## src/rtl/bcd_serial_subtractor.sv

```systemverilog
// Digit-serial BCD subtractor: a - b one digit per cycle, LSD first, with a
// ten's-complement pass that turns a negative partial result into its magnitude.
module bcd_serial_subtractor #(
  parameter int DIGITS = 4
) (
  input  logic                  clk,
  input  logic                  rst_n,
  input  logic                  start,
  input  logic [4*DIGITS-1:0]   a,
  input  logic [4*DIGITS-1:0]   b,
  output logic                  busy,
  output logic                  done,
  output logic [4*DIGITS-1:0]   result,
  output logic                  neg,
  output logic                  err
);

  localparam int W  = 4 * DIGITS;
  localparam int IW = $clog2(DIGITS);
  localparam logic [IW-1:0] LAST = IW'(DIGITS - 1);

  typedef enum logic [1:0] {IDLE, SUB, COMP, DONE} state_t;

  state_t          r_state, w_next;
  logic [W-1:0]    r_a, r_b, r_part;
  logic [IW-1:0]   r_idx;
  logic            r_borrow;

  logic [3:0]      w_x, w_y, w_digit;
  logic [4:0]      w_diff;
  logic            w_bout, w_last, w_bad;
  logic [W-1:0]    w_part_next;

  // One shared digit subtractor: SUB computes a_i - b_i, COMP computes 0 - R_i.
  always_comb begin
    // NOTE: every always_comb output gets a default first so no path infers a latch.
    w_x = 4'd0;
    w_y = r_b[r_idx*4 +: 4];
    if (r_state == COMP) begin
      w_y = r_part[r_idx*4 +: 4];
    end else begin
      w_x = r_a[r_idx*4 +: 4];
    end
    w_diff  = {1'b0, w_x} - {1'b0, w_y} - {4'd0, r_borrow};
    w_bout  = w_diff[4];
    w_digit = w_bout ? (w_diff[3:0] + 4'd10) : w_diff[3:0];
    w_part_next = r_part;
    w_part_next[r_idx*4 +: 4] = w_digit;
    w_last = (r_idx == LAST);
  end

  always_comb begin
    w_bad = 1'b0;
    for (int i = 0; i < DIGITS; i++) begin
      if (a[i*4 +: 4] > 4'd9 || b[i*4 +: 4] > 4'd9) w_bad = 1'b1;
    end
  end

  always_comb begin
    w_next = r_state;
    case (r_state)
      IDLE: if (start) w_next = w_bad ? DONE : SUB;
      SUB:  if (w_last) w_next = w_bout ? COMP : DONE;
      COMP: if (w_last) w_next = DONE;
      DONE: w_next = IDLE;
      default: w_next = IDLE;
    endcase
  end

  always_comb begin
    busy = (r_state == SUB) || (r_state == COMP);
    done = (r_state == DONE);
  end

  always_ff @(posedge clk) begin
    // NOTE: sequential state uses non-blocking assignments so all registers see pre-edge values.
    if (!rst_n) r_state <= IDLE;
    else        r_state <= w_next;
  end

  always_ff @(posedge clk) begin
    if (!rst_n) begin
      r_a      <= '0;
      r_b      <= '0;
      r_part   <= '0;
      r_idx    <= '0;
      r_borrow <= 1'b0;
      result   <= '0;
      neg      <= 1'b0;
      err      <= 1'b0;
    end else begin
      case (r_state)
        IDLE: begin
          if (start) begin
            r_a      <= a;
            r_b      <= b;
            r_idx    <= '0;
            r_borrow <= 1'b0;
            err      <= 1'b0;
            if (w_bad) begin
              result <= '0;
              neg    <= 1'b0;
              err    <= 1'b1;
            end
          end
        end
        SUB, COMP: begin
          r_part   <= w_part_next;
          r_borrow <= w_bout;
          r_idx    <= w_last ? '0 : r_idx + 1'b1;
          if (w_last) begin
            // The complement pass always starts with a clear borrow.
            r_borrow <= 1'b0;
            if (r_state == COMP) begin
              result <= w_part_next;
              neg    <= 1'b1;
            end else if (!w_bout) begin
              result <= w_part_next;
              neg    <= 1'b0;
            end
          end
        end
        default: ;
      endcase
    end
  end

endmodule

```

## config.mk

```make
export PLATFORM = ihp-sg13g2
export DESIGN_NAME = bcd_serial_subtractor
export DESIGN_NICKNAME = d
export VERILOG_FILES = /design/src/rtl/bcd_serial_subtractor.sv
export SDC_FILE = /design/constraint.sdc
export NUM_CORES = 1
export LEC_CHECK = 0
export BUFFER_PORTS_ARGS = -buffer_cell sg13g2_buf_2
export CORE_ASPECT_RATIO = 0.75
export CORE_UTILIZATION = 59
export CTS_BUF_LIST = sg13g2_buf_8
export CTS_CLUSTER_SIZE = 4
export DETAILED_ROUTE_END_ITERATION = 12
export GPL_TIMING_DRIVEN = 0
export PLACE_DENSITY = 0.88
export SLEW_MARGIN = 0
export SYNTH_ARGS = -nofsm -noshare
export SYNTH_HDL_FRONTEND = slang
export SYNTH_SLANG_ARGS = --single-unit
```

## constraint.sdc

```tcl
create_clock -name clk -period 1.8 [get_ports clk]
set_input_delay 0.09 -clock clk [delete_from_list [all_inputs] [get_ports clk]]
set_output_delay 0.09 -clock clk [all_outputs]
set_load 0.02 [all_outputs]
```

Word-level counts from Yosys, hierarchy flattened:

Cells that the tools add are included.

* multiplexer cells: 33
* equal/unequal tests: 10
* add/sub/neg operators: 5
* multipliers: 0
* divide/modulo/power cells: 0
* magnitude comparators: 8
* reductions and logical operators: 12
* shift operators: 5
* bitwise operators: 0

Operators by type and width (count)
* 16-bit two-way mux: 5
* 16-bit by 5-bit indexed part select with 4-bit output: 3
* 4-bit negation with 34-bit output: 1
* 4-bit by 34-bit variable shift with 16-bit output, first input constant: 1
* 4-bit by 34-bit indexed part select with 16-bit output: 1
* 4-bit greater-than comparator, second input constant: 8
* 16-bit one-hot mux with 2 select lines: 1
* 16-bit bitwise mux: 1
* 1-bit two-way mux: 13
* 2-bit two-way mux: 6
* 4-bit two-way mux: 3
* 2-bit inequality test, second input constant: 5
* 2-bit one-hot mux with 4 select lines: 1
* 2-bit equality test, second input constant: 3
* 1-bit logical OR: 5
* 5-bit AND reduction: 1
* 4-bit by 4-bit subtractor with 5-bit output: 1
* 5-bit by 1-bit subtractor with 5-bit output: 1
* 4-bit adder, second input constant: 1
* 1-bit one-hot mux with 2 select lines: 2
* 2-bit one-hot mux with 2 select lines: 1
* 2-bit AND reduction: 2
* 3-bit inequality test, second input constant: 1
* 3-bit AND reduction: 1
* other kinds (5): 5

* bits in writable memories: 0
* bits in latches: 0
* memories kept: 0
* flip-flop bits (word level): 71
* ROM bits: 0
* output and inout port bits: 20
* bits of input ports: 35
* logic and storage cells: 82

Longest topological paths before layout:

Gate-level depths: netlist of run 1.

* word-level depth: 12
* gate-level depth with buffers: 11
* mapped depth without buffers: 8

Least setup slack after synthesis of run 1:

Ideal clock, no wire load.

* path kind: register to register
* start: reg r_idx[0]
* end: reg result[4]
* cell stages (with the launch flop): 12
* setup slack: 0.201 ns
* setup time: 0.117 ns
* required time: 1.683 ns
* clock period less this slack: 1.599 ns
* path buffers: 3
* data arrival time: 1.482 ns
* cell sequence: dfrbpq_1 > buf_16 > mux4_1 > or3_1 > a21o_1 > o21ai_1 > buf_2 > a221oi_1 > nor2_1 > buf_2 > mux2_1 > and2_1

* cells in the longest elaborated chain, start to end: 12
* elaborated cells between the ends (all ways): 21
* classes of those cells: 4 x add/sub; 3 x eq/ne; 5 x shift; 8 x mux; 1 x reduce/logical

Ends and longest elaborated chain
* from (decl): RTL line 26 `logic [IW-1:0] r_idx;`
* from (signal assigned): RTL line 110 `r_idx <= w_last ? '0 : r_idx + 1'b1;`
* 16-bit by 5-bit indexed part select with 4-bit output, on equally long branches: RTL line 42, 38, 40
* 4-bit two-way mux: RTL line 39 `if (r_state == COMP) begin`
* 4-bit by 4-bit subtractor with 5-bit output: RTL line 44 `w_diff = {1'b0, w_x} - {1'b0, w_y} - {4'd0, r_borrow};`
* 5-bit by 1-bit subtractor with 5-bit output: RTL line 44
* 4-bit adder: RTL line 46 `w_digit = w_bout ? (w_diff[3:0] + 4'd10) : w_diff[3:0];`
* 4-bit two-way mux: RTL line 46
* 4-bit by 34-bit indexed part select with 16-bit output: RTL line 48 `w_part_next[r_idx*4 +: 4] = w_digit;`
* 16-bit bitwise mux: RTL line 48
* 16-bit two-way mux: RTL line 117 `end else if (!w_bout) begin`
* 16-bit two-way mux: RTL line 114 `if (r_state == COMP) begin`
* 16-bit two-way mux: RTL line 111 `if (w_last) begin`
* 16-bit one-hot mux with 2 select lines: RTL line 92 `case (r_state)`
* to (signal assigned): RTL line 115 `result <= w_part_next;`
* to (signal assigned): RTL line 118 `result <= w_part_next;`
* to (decl): RTL line 13 `output logic [4*DIGITS-1:0] result,`

Several ways; a longest one is shown, not always the timed one. The select of a mux whose other input is x is not followed.
A chain may end at the register's enable or synchronous reset.

Final worst setup path of run 1:

* start: reg r_idx[0]
* end: reg result[13]

Same word-level chain as after synthesis.

==> summary.txt, run 1 <==
max-fanout violation count = 1
unrepaired setup endpoints after global routing = true
hold depth = 3
Metal4 Track Usage GR = 0.417%
number of global-route vias before repair = 3797
H-tree Lvls = 4
DIE AREA = 21600 um^2
Max Clock Skew = 6.45 ps
Worst R2R Start = r_idx[0]$_SDFFE_PN0P_
Final WS setup = -313 ps
PD cells = 500 nW/um^2
Worst-Margin Slew = 372 ps
final setup violating endpoints = 31
GRT overflow = 0
FF-to-FF path depth = 13
Cell Area, Synth = 7360 um^2
busiest layer in global routing = Metal2
initial antenna violation count = 0
biggest area consumer among synthesized cells = dfrbpq_1
Rel. slew slack = 85.1%
CTS tree = built
Starting Density = 60.6%
tap cells = 0
Chip Width = 164 um
synth cell count leaders = dfrbpq_1, and2_1, mux2_1
Row Count = 25
largest net degree at the start of global routing = 17
arrival time worst endpoint = 2200 ps
startpoint types = register
Max FO, Critical Path = 7
peak supply drop = 0.00700 V
DRT iter0 DRCs = 481
fmax = 473 MHz
post-synthesis sequential area ratio = 47.2%
crit end category = register
RePlAce Congestion = 0.492
Clock transition at path regs = 30 ps
HPWL after DPL = 12400 um
CP Cell Sequence = buf_16, mux4_1, nor2b_1, a22oi_1, o21ai_1, buf_2, buf_8, a221oi_1, nor2_1, buf_2, buf_8, nand3_1, a21oi_1
Avg Cell Area, Syn = 17.7 um^2
Hold Path Class = primary input to register
total length of routed Metal4 wires = 2020 um
Final Core Density = 78.2%
Synthesis Warnings = 1
min Tclk post-route = 2110 ps
post-synthesis cell count = 416
Crit-path slowest cell = mux4_1
Die H = 132 um
share of layout cells above drive strength 1 = 19.3%
Distinct cells, synth = 33
P&R area growth vs syn = 29.2%
Total GRT Usage = 10.9%
CTS max path bufs = 2
top-count cell post-synth = dfrbpq_1
CTS hold repair buffers = 0
Most used DFF post-synth = dfrbpq_1
r2r setup slk = -310 ps
core area = 12200 um^2
DR pass1 iterations = 5
Synth top area share = 47.2%
via count = 4005
Root Driver = buf_8
#FFs+latches synth = 71
Critical Path RT = 1890 ps
first-pass GRT wire length = 26200 um
GRT Metal3 Usage = 17.2%
Hold WS = 110 ps
R2R Path End = result[13]$_SDFFE_PN0P_
Metal3 Routed Length = 7920 um
port bufs = 54
DRT antenna net count = 0
fin crit share = 117%
Inserted Clock Buffers = 17
Metal2 global-route usage = 27.0%
crit path kind = register to register
WL Metal2 = 8770 um
failing checks = max-fanout violations, negative setup slack
maxcap violations = 0
CTS Sinks = 71
clock latency on the worst-skew pair = 230 ps
vias per inst = 6.39
Slew Viols, Final = 0
status = finished with violations
final net count = 655
DRC errors left = 0
slowest cell delay on critical path = 280 ps
Diodes inserted = 0
Hold Vio Cnt, Final = 0
synth top area cells = dfrbpq_1, mux2_1, and2_1, mux4_1, a21oi_1
leakage power = 0.241 uW
routed length per instance = 29.9 um
Post-Route WL = 18800 um
Hold Path Origin = start
Worst Hold Endpoint = r_state[0]$_SDFFE_PN0P_
I/O pins = 55
worst max path at each step:
stage                         endpoint  slack, ps                  start  cells after the start
6_report       result[13]$_SDFFE_PN0P_       -310  r_idx[0]$_SDFFE_PN0P_                     13
5_1_grt        result[13]$_SDFFE_PN0P_       -380  r_idx[0]$_SDFFE_PN0P_                     13
4_1_cts         result[8]$_SDFFE_PN0P_        -60  r_idx[0]$_SDFFE_PN0P_                     13
3_5_place_dp    result[4]$_SDFFE_PN0P_       -740  r_idx[0]$_SDFFE_PN0P_                     14
3_3_place_gp    result[5]$_SDFFE_PN0P_       -130  r_idx[0]$_SDFFE_PN0P_                      8
2_1_floorplan   result[4]$_SDFFE_PN0P_        200  r_idx[0]$_SDFFE_PN0P_                     11
worst max-delay path, delay by kind of cell, from the launching register on:
family                 cells  cell delay [ps]
buffers and inverters      5              580
AOI/OAI and AO/OA          4              490
DFF                        1              250
and+or+nand+nor            3              360
muxes                      1              280
logic make-up (layout without fill, tap and decap cells):
group                  count (synthesis)  count (layout)  share of synthesized area (%)
multiplexers                          54              54                           16.0
buffers and inverters                 33             174                           4.09
flip-flops                            71              71                           47.2
AND/OR/NAND/NOR                      166             166                           19.9
other                                  1              71                         0.0986
AO/OA/AOI/OAI                         83              83                           11.0
XOR/XNOR                               8               8                           1.58
layer usage:
| layer | up-vias | part of all wire, % |
|---|---|---|
| Metal1 | 1865 | - |
| Metal2 | 1827 | 47 |
| Metal3 | 307 | 42 |
| Metal4 | 6 | 11 |
| Metal5 | - | 0.25 |
timing repair:
item,CTS,global route
pin swaps,16,17
setup buffers,21,18
setup endpoints to repair,43,45
resized for setup,30,21
state kept, by name, indices dropped and copies added, names as in the netlist:
name and cells:
r_part 16, r_a 16, err 1, result 16, r_b 16, r_state 2, r_borrow 1, neg 1
r_idx 2
where the power goes:
part	switching [uW]	internal (uW)
combinational	636	607
sequential	66.7	2290
clock	449	701
cell usage in the layout, fill, tap and decap left out, types with 3 or more instances in the layout:
cell type  instances
mux2_1            44
nor3_2             3
a21oi_1           29
inv_1             13
buf_1             56
buf_2             73
nand2b_1          19
nor2_1            33
a221oi_1           7
nor2b_1           16
xnor2_1            5
a22oi_1            5
buf_8             28
nor3_1             6
a21oi_2            6
tiehi             71
and2_1            46
mux4_1            10
xor2_1             3
nand3b_1           6
dfrbpq_1          69
nand3_1           15
nand2_1            9
o21ai_1           34
or2_1              3
layout make-up:
type                            count  area (um^2)
Fill cell                         448         2650
Inverter                            5         29.0
Timing Repair Buffer              116         1170
Sequential cell                    71         3480
Tie cell                           71          515
Buffer                             27          230
Clock buffer                       17          401
Clock inverter                      9         49.0
Multi-Input combinational cell    311         3630
per-stage QoR:
step	TNS [ps]	instances	instance area [um^2]	setup WS (ps)	power (uW)
CTS	-502	610	9260	-61.2	4560
floorplan	0	486	7870	201	3000
global route	-9130	627	9510	-382	4910
global placement	-765	540	8360	-130	3190
finish	-5210	627	9510	-313	4750
detailed placement	-17810	564	8530	-739	3260
No activity file was read; power rests on OpenSTA's default activity.
==> run 2, diff against run 1 <==
--- a/config.mk
+++ b/config.mk
@@ -13,6 +13,7 @@
 export DETAILED_ROUTE_END_ITERATION = 12
 export GPL_TIMING_DRIVEN = 0
 export PLACE_DENSITY = 0.88
+export REMOVE_ABC_BUFFERS = 1
 export SLEW_MARGIN = 0
 export SYNTH_ARGS = -nofsm -noshare
 export SYNTH_HDL_FRONTEND = slang
==> run 2 against run 1 <==
The run still ends with max-fanout violations, negative setup slack unresolved. Cell count down 2.7%. Sequential share of layout area fell by 0.13 points. Critical path depth decreased by 2. Largest cell class unchanged. Highest routed layer unchanged. Non-clock buffer count shrank 17.
==> summary.txt, run 2 (synthesis results as in run 1) <==
status = finished with violations
failing checks = max-fanout violations, negative setup slack
Final Core Density = 78.6% (+0.31 points)
DR pass1 iterations = 4 (-1)
Final WS setup = -124 ps (+189 ps)
Chip Width = 164 um (unchanged)
Clock transition at path regs = 30 ps (about the same)
fmax = 520 MHz (+9.8%)
Post-Route WL = 17100 um (-8.7%)
GRT overflow = 0 (unchanged)
hold depth = 3 (unchanged)
Internal = 3590 uW (-0.34%)
DIE AREA = 21600 um^2 (unchanged)
maxcap violations = 0 (unchanged)
Layout Cells excl Fill = 610 (-2.7%)
DRT iter0 DRCs = 323 (-33%)
commonest cells after routing, fill and taps aside = tiehi, dfrbpq_1, buf_2
Diodes inserted = 0 (unchanged)
FF-to-FF path depth = 11 (-2)
routed length per instance = 28.1 um (-6.1%)
leakage power = 0.242 uW (+0.56%)
unrepaired setup endpoints after global routing = true
Slew Viols, Final = 0 (unchanged)
largest net degree at the start of global routing = 17 (unchanged)
CTS Sinks = 71 (unchanged)
Sw Share = 23.6% (-0.59 points)
clock latency on the worst-skew pair = 230 ps (about the same)
Hold Path Class = primary input to register
GRT Metal3 Usage = 16.4% (-0.81 points)
placed cells = 550 (-2.5%)
max-fanout violation count = 1 (unchanged)
Inserted Clock Buffers = 17 (unchanged)
number of global-route vias before repair = 3679 (-3.1%)
Metal4 Track Usage GR = 0.167% (-0.25 points)
DRT antenna net count = 0 (unchanged)
crit path kind = register to register
Total GRT Usage = 10.4% (-0.57 points)
commonest non-fill, non-tap cell in the layout = tiehi
core area = 12200 um^2 (unchanged)
first-pass GRT wire length = 24900 um (-5.0%)
Worst-Margin Slew = 458 ps (+85.1 ps)
min Tclk post-route = 1920 ps (-189 ps)
initial antenna violation count = 0 (unchanged)
CTS hold repair buffers = 0 (unchanged)
CP Cell Sequence = buf_8, mux4_1, nand2b_1, buf_1, a221oi_1, xnor2_1, buf_2, a22oi_1, nand3_1, nor3_2, a21oi_1
Max Clock Skew = 6.66 ps (+0.213 ps)
peak supply drop = 0.00576 V (-18%)
HPWL after DPL = 11700 um (-5.2%)
port bufs = 54 (unchanged)
P&R area growth vs syn = 29.7%
final net count = 638 (-2.6%)
Final Total Pwr = 4700 uW (-1.1%)
Row Count = 25 (unchanged)
via count = 3731 (-6.8%)
tap cells = 0 (unchanged)
RePlAce Congestion = 0.508 (+3.1%)
Max FO, Critical Path = 7 (unchanged)
slowest cell delay on critical path = 250 ps (-30 ps)
final setup violating endpoints = 22 (-29%)
Starting Density = 60.6% (unchanged)
crit end category = register
PD cells = 492 nW/um^2 (-1.5%)
busiest layer in global routing = Metal2
Metal2 global-route usage = 25.7% (-1.3 points)
Logic pwr share = 25.4% (-0.8 points)
Seq pwr share = 50.1% (+0.5 points)
CTS tree = built
I/O pins = 55 (unchanged)
Post-Layout Inst Area = 9550 um^2 (+0.40%)
fin crit share = 107% (-11 points)
FILL cells = 452 (+0.89%)
Setup Total Neg Slack = -1380 ps (+3830 ps)
CTS max path bufs = 2 (unchanged)
clock power share = 24.6% (+0.4 points)
vias per inst = 6.12 (-4.2%)
Critical Path RT = 1890 ps (about the same)
NetSw = 1110 uW (-3.5%)
arrival time worst endpoint = 2010 ps (-190 ps)
Sequential Area = 3480 um^2 (about the same)
startpoint types = register
placed inst area = 8360 um^2 (-2.0%)
multi-input logic area = 3680 um^2 (+1.2%)
Hold Vio Cnt, Final = 0 (unchanged)
Rel. slew slack = 81.8% (-3.4 points)
Die H = 132 um (unchanged)
share of layout cells above drive strength 1 = 21.0% (+1.7 points)
DRC errors left = 0 (unchanged)
H-tree Lvls = 4 (unchanged)
Root Driver = buf_8
Crit-path slowest cell = mux4_1
[run 2: cell count changes in the layout (fill, tap and decap cells not counted), moves of 6 or more]
cell and delta:
buf_2 -14, buf_1 -10, buf_4 +7, nor2_1 -6, nor2_2 +6
[run 2: power by group through the flow]
stage,sequential (uW),combinational [uW],clock (uW)
after floorplan,2370,586,0
after global placement,2390,753,0
after detailed placement,2360,847,0
after CTS,2350,988,1160
after global routing,2360,1270,1230
final,2350,1190,1150
[run 2: layout make-up]
| cell class | count | area share [%] |
|---|---|---|
| tie cells | 71 | 5.40 |
| multi-input cells | 311 | 38.5 |
| repair buffers | 126 | 14.6 |
| flip-flops and latches | 71 | 36.5 |
| clock buffers | 17 | 4.20 |
| clock inverters | 9 | 0.513 |
| inverters | 5 | 0.323 |
[run 2: path summary, 6_finish.rpt]
kind | from | to | slack [ps]
setup / recovery | r_idx[0]$_SDFFE_PN0P_ | r_part[7]$_SDFFE_PN0P_ | -120
hold reg to reg | result[2]$_SDFFE_PN0P_ | result[2]$_SDFFE_PN0P_ | 310
hold / removal | b[8] | r_b[8]$_SDFFE_PN0P_ | 120
setup reg to reg | r_idx[0]$_SDFFE_PN0P_ | r_part[7]$_SDFFE_PN0P_ | -120
[run 2: metal layers]
| layer | routed length (um) | vias up |
|---|---|---|
| Metal5 | 76 | - |
| Metal4 | 1190 | 10 |
| Metal3 | 7240 | 197 |
| Metal2 | 8630 | 1692 |
| Metal1 | - | 1832 |
[run 2: worst max-delay path: cells and delay by family, from the launching register on]
| family | cells | cell delay [ps] |
|---|---|---|
| flip-flops | 1 | 210 |
| buffers and inverters | 3 | 320 |
| multiplexers | 1 | 250 |
| AND/OR/NAND/NOR | 3 | 460 |
| AO/OA/AOI/OAI | 3 | 400 |
| XOR/XNOR | 1 | 150 |
[run 2: what timing repair did]
action,CTS,global route
setup buffers,28,11
gates cloned,0,0
endpoints found under the setup margin,39,29
resized for setup,54,31
pin swaps,9,22
[run 2: metrics by stage]
step	worst slack [ps]	hold slack (ps)
after floorplan	-839	177
after global placement	-1490	288
after detailed placement	-1040	293
after CTS	-12.2	107
after global routing	-225	106
final	-124	121
==> run 3, diff against run 2 <==
--- a/config.mk
+++ b/config.mk
@@ -14,6 +14,7 @@
 export GPL_TIMING_DRIVEN = 0
 export PLACE_DENSITY = 0.88
 export REMOVE_ABC_BUFFERS = 1
+export SETUP_SLACK_MARGIN = 0.2
 export SLEW_MARGIN = 0
 export SYNTH_ARGS = -nofsm -noshare
 export SYNTH_HDL_FRONTEND = slang
==> constraint.sdc (replaced) <==
create_clock -name clk -period 1.8 [get_ports clk]
set_input_delay 0.09 -clock clk [delete_from_list [all_inputs] [get_ports clk]]
set_output_delay 0.09 -clock clk [all_outputs]
set_load 0.1 [all_outputs]
==> run 3 against run 2 <==
The flow still finishes with violations (max-fanout violations, negative setup slack). Power grew 1.6%. Design area grew 0.70%. Core utilization grew 0.55 points. Via count grew 1.4%. Die area is the same. Worst setup slack is essentially flat. Sequential cell count is the same. Routed wire length shrank 1.4%. Fmax is essentially flat. Count of clock-buffer cells in the layout is the same. Hold slack lost 1.4 ps. Highest routed layer unchanged.
==> summary.txt, run 3 (synthesis results as in run 1) <==
Chip Width = 164 um (unchanged)
Final WS setup = -124 ps (-0.240 ps)
status = finished with violations
failing checks = max-fanout violations, negative setup slack
startpoint types = register
Post-Layout Inst Area = 9620 um^2 (+0.70%)
fmax = 520 MHz (about the same)
Logic pwr share = 26.6% (+1.2 points)
initial antenna violation count = 0 (unchanged)
CP Cell Sequence = buf_8, buf_16, buf_16, buf_16, nand2b_1, o21ai_1, mux4_1, nor2_2, a221oi_1, buf_2, buf_8, nor2_2, buf_8, buf_16, mux2_1, and2_1
CTS max path bufs = 2 (unchanged)
slowest cell delay on critical path = 240 ps (about the same)
P&R area growth vs syn = 30.6%
number of global-route vias before repair = 3730 (+1.4%)
Clock transition at path regs = 30 ps (about the same)
FF-to-FF path depth = 16 (+5)
I/O pins = 55 (unchanged)
clock latency on the worst-skew pair = 230 ps (about the same)
hold depth = 3 (unchanged)
Hold Path Class = primary input to register
Die H = 132 um (unchanged)
largest net degree at the start of global routing = 17 (unchanged)
final setup violating endpoints = 26 (+18%)
CTS Sinks = 71 (unchanged)
Sw Share = 24.2% (+0.60 points)
Hold Path Origin = b[8]
maxcap violations = 0 (unchanged)
Worst Hold Endpoint = r_b[8]$_SDFFE_PN0P_
DRT antenna net count = 0 (unchanged)
crit path kind = register to register
max-fanout violation count = 1 (unchanged)
Seq pwr share = 49.2% (-0.9 points)
H-tree Lvls = 4 (unchanged)
Rel. slew slack = 83.7% (+1.9 points)
Crit-path slowest cell = mux4_1
share of layout cells above drive strength 1 = 21.6% (+0.61 points)
Hold Vio Cnt, Final = 0 (unchanged)
clock power share = 24.2% (-0.4 points)
Max FO, Critical Path = 6 (-1)
first-pass GRT wire length = 25500 um (+2.2%)
NetSw = 1160 uW (+4.1%)
crit end category = register
CTS tree = built
Critical Path RT = 1910 ps (+20 ps)
DRT iter0 DRCs = 293 (-9.3%)
HPWL after DPL = 11700 um (unchanged)
Internal = 3620 uW (+0.78%)
Root Driver = buf_8
Worst-Margin Slew = 410 ps (-47.8 ps)
PD cells = 496 nW/um^2 (+0.87%)
r2r setup slk = -120 ps (about the same)
DRC errors left = 0 (unchanged)
most used cell, CP = buf_16
Starting Density = 60.6% (unchanged)
Diodes inserted = 0 (unchanged)
Worst R2R Start = r_idx[1]$_SDFFE_PN0P_
GRT overflow = 0 (unchanged)
fin crit share = 107% (about the same)
DIE AREA = 21600 um^2 (unchanged)
min Tclk post-route = 1920 ps (+0.240 ps)
Slew Viols, Final = 0 (unchanged)
Final Total Pwr = 4770 uW (+1.6%)
Inserted Clock Buffers = 17 (unchanged)
R2R Path End = result[4]$_SDFFE_PN0P_
final net count = 644 (+0.94%)
Post-Route WL = 16900 um (-1.4%)
arrival time worst endpoint = 2030 ps (+20 ps)
leakage power = 0.238 uW (-1.7%)
DR pass1 iterations = 4 (unchanged)
peak supply drop = 0.00525 V (-8.9%)
core area = 12200 um^2 (unchanged)
CTS hold repair buffers = 0 (unchanged)
port bufs = 54 (unchanged)
Row Count = 25 (unchanged)
via count = 3783 (+1.4%)
Max Clock Skew = 5.30 ps (-1.35 ps)
commonest non-fill, non-tap cell in the layout = tiehi
routed length per instance = 27.4 um (-2.3%)
Total GRT Usage = 10.6% (+0.23 points)
vias per inst = 6.14 (+0.41%)
commonest cells after routing, fill and taps aside = tiehi, buf_2, dfrbpq_1
Final Core Density = 79.1% (+0.55 points)
RePlAce Congestion = 0.508 (unchanged)
unrepaired setup endpoints after global routing = true
placed inst area = 8360 um^2 (unchanged)
tap cells = 0 (unchanged)
## run 3: final cells by class
type | instances | area (um^2)
fill | 452 | 2540
clock inverter | 9 | 49.0
sequential | 71 | 3480
clock buffer | 17 | 401
tie | 71 | 515
timing repair buffer | 132 | 1480
inverter | 5 | 30.8
multi-input combinational | 311 | 3660
## run 3: worst max path at each step
stage                                     start                endpoint  cells after the start
final                     r_idx[1]$_SDFFE_PN0P_  result[4]$_SDFFE_PN0P_                     16
after global routing      r_idx[1]$_SDFFE_PN0P_  result[4]$_SDFFE_PN0P_                     17
after CTS                 r_idx[0]$_SDFFE_PN0P_  result[4]$_SDFFE_PN0P_                     14
after detailed placement  r_idx[1]$_SDFFE_PN0P_  result[4]$_SDFFE_PN0P_                     15
after global placement    r_idx[0]$_SDFFE_PN0P_  result[4]$_SDFFE_PN0P_                      8
after floorplan           r_idx[0]$_SDFFE_PN0P_  result[4]$_SDFFE_PN0P_                      8
## run 3: critical path: cells and delay by family, from the launching register on
family                 cells  cell delay (ps)
AO/OA/AOI/OAI              2              290
multiplexers               2              380
AND/OR/NAND/NOR            4              270
buffers and inverters      8              660
flip-flops                 1              180
## run 3: power by group through the flow
stage                     clock (uW)  sequential, uW  combinational [uW]
final                           1160            2350                1270
after global routing            1230            2360                1340
after CTS                       1160            2340                1140
after detailed placement           0            2360                 904
after global placement             0            2390                 810
after floorplan                    0            2410                 602
## run 3: stage by stage
stage | instances | hold WS [ps] | setup slack (ps) | TNS, ps
2_1_floorplan | 458 | 177 | -842 | -14290
3_3_place_gp | 512 | 288 | -1490 | -31440
3_5_place_dp | 550 | 293 | -1040 | -21410
4_1_cts | 606 | 107 | -37.6 | -91.9
5_1_grt | 616 | 99.0 | -224 | -4580
6_report | 616 | 120 | -124 | -1900
## run 3: timing repair
item / 4_1_cts / 5_1_grt
resized for setup: 75 / 17
pin swaps: 18 / 12
setup buffers: 30 / 10
endpoints found under the setup margin: 53 / 48
## run 3: per-layer routing
layer,GRT usage [%],wire [um],vias up
Metal5,0,22,-
Metal4,0.396,1040,4
Metal3,16.8,7180,204
Metal2,26.1,8650,1727
Metal1,-,-,1848
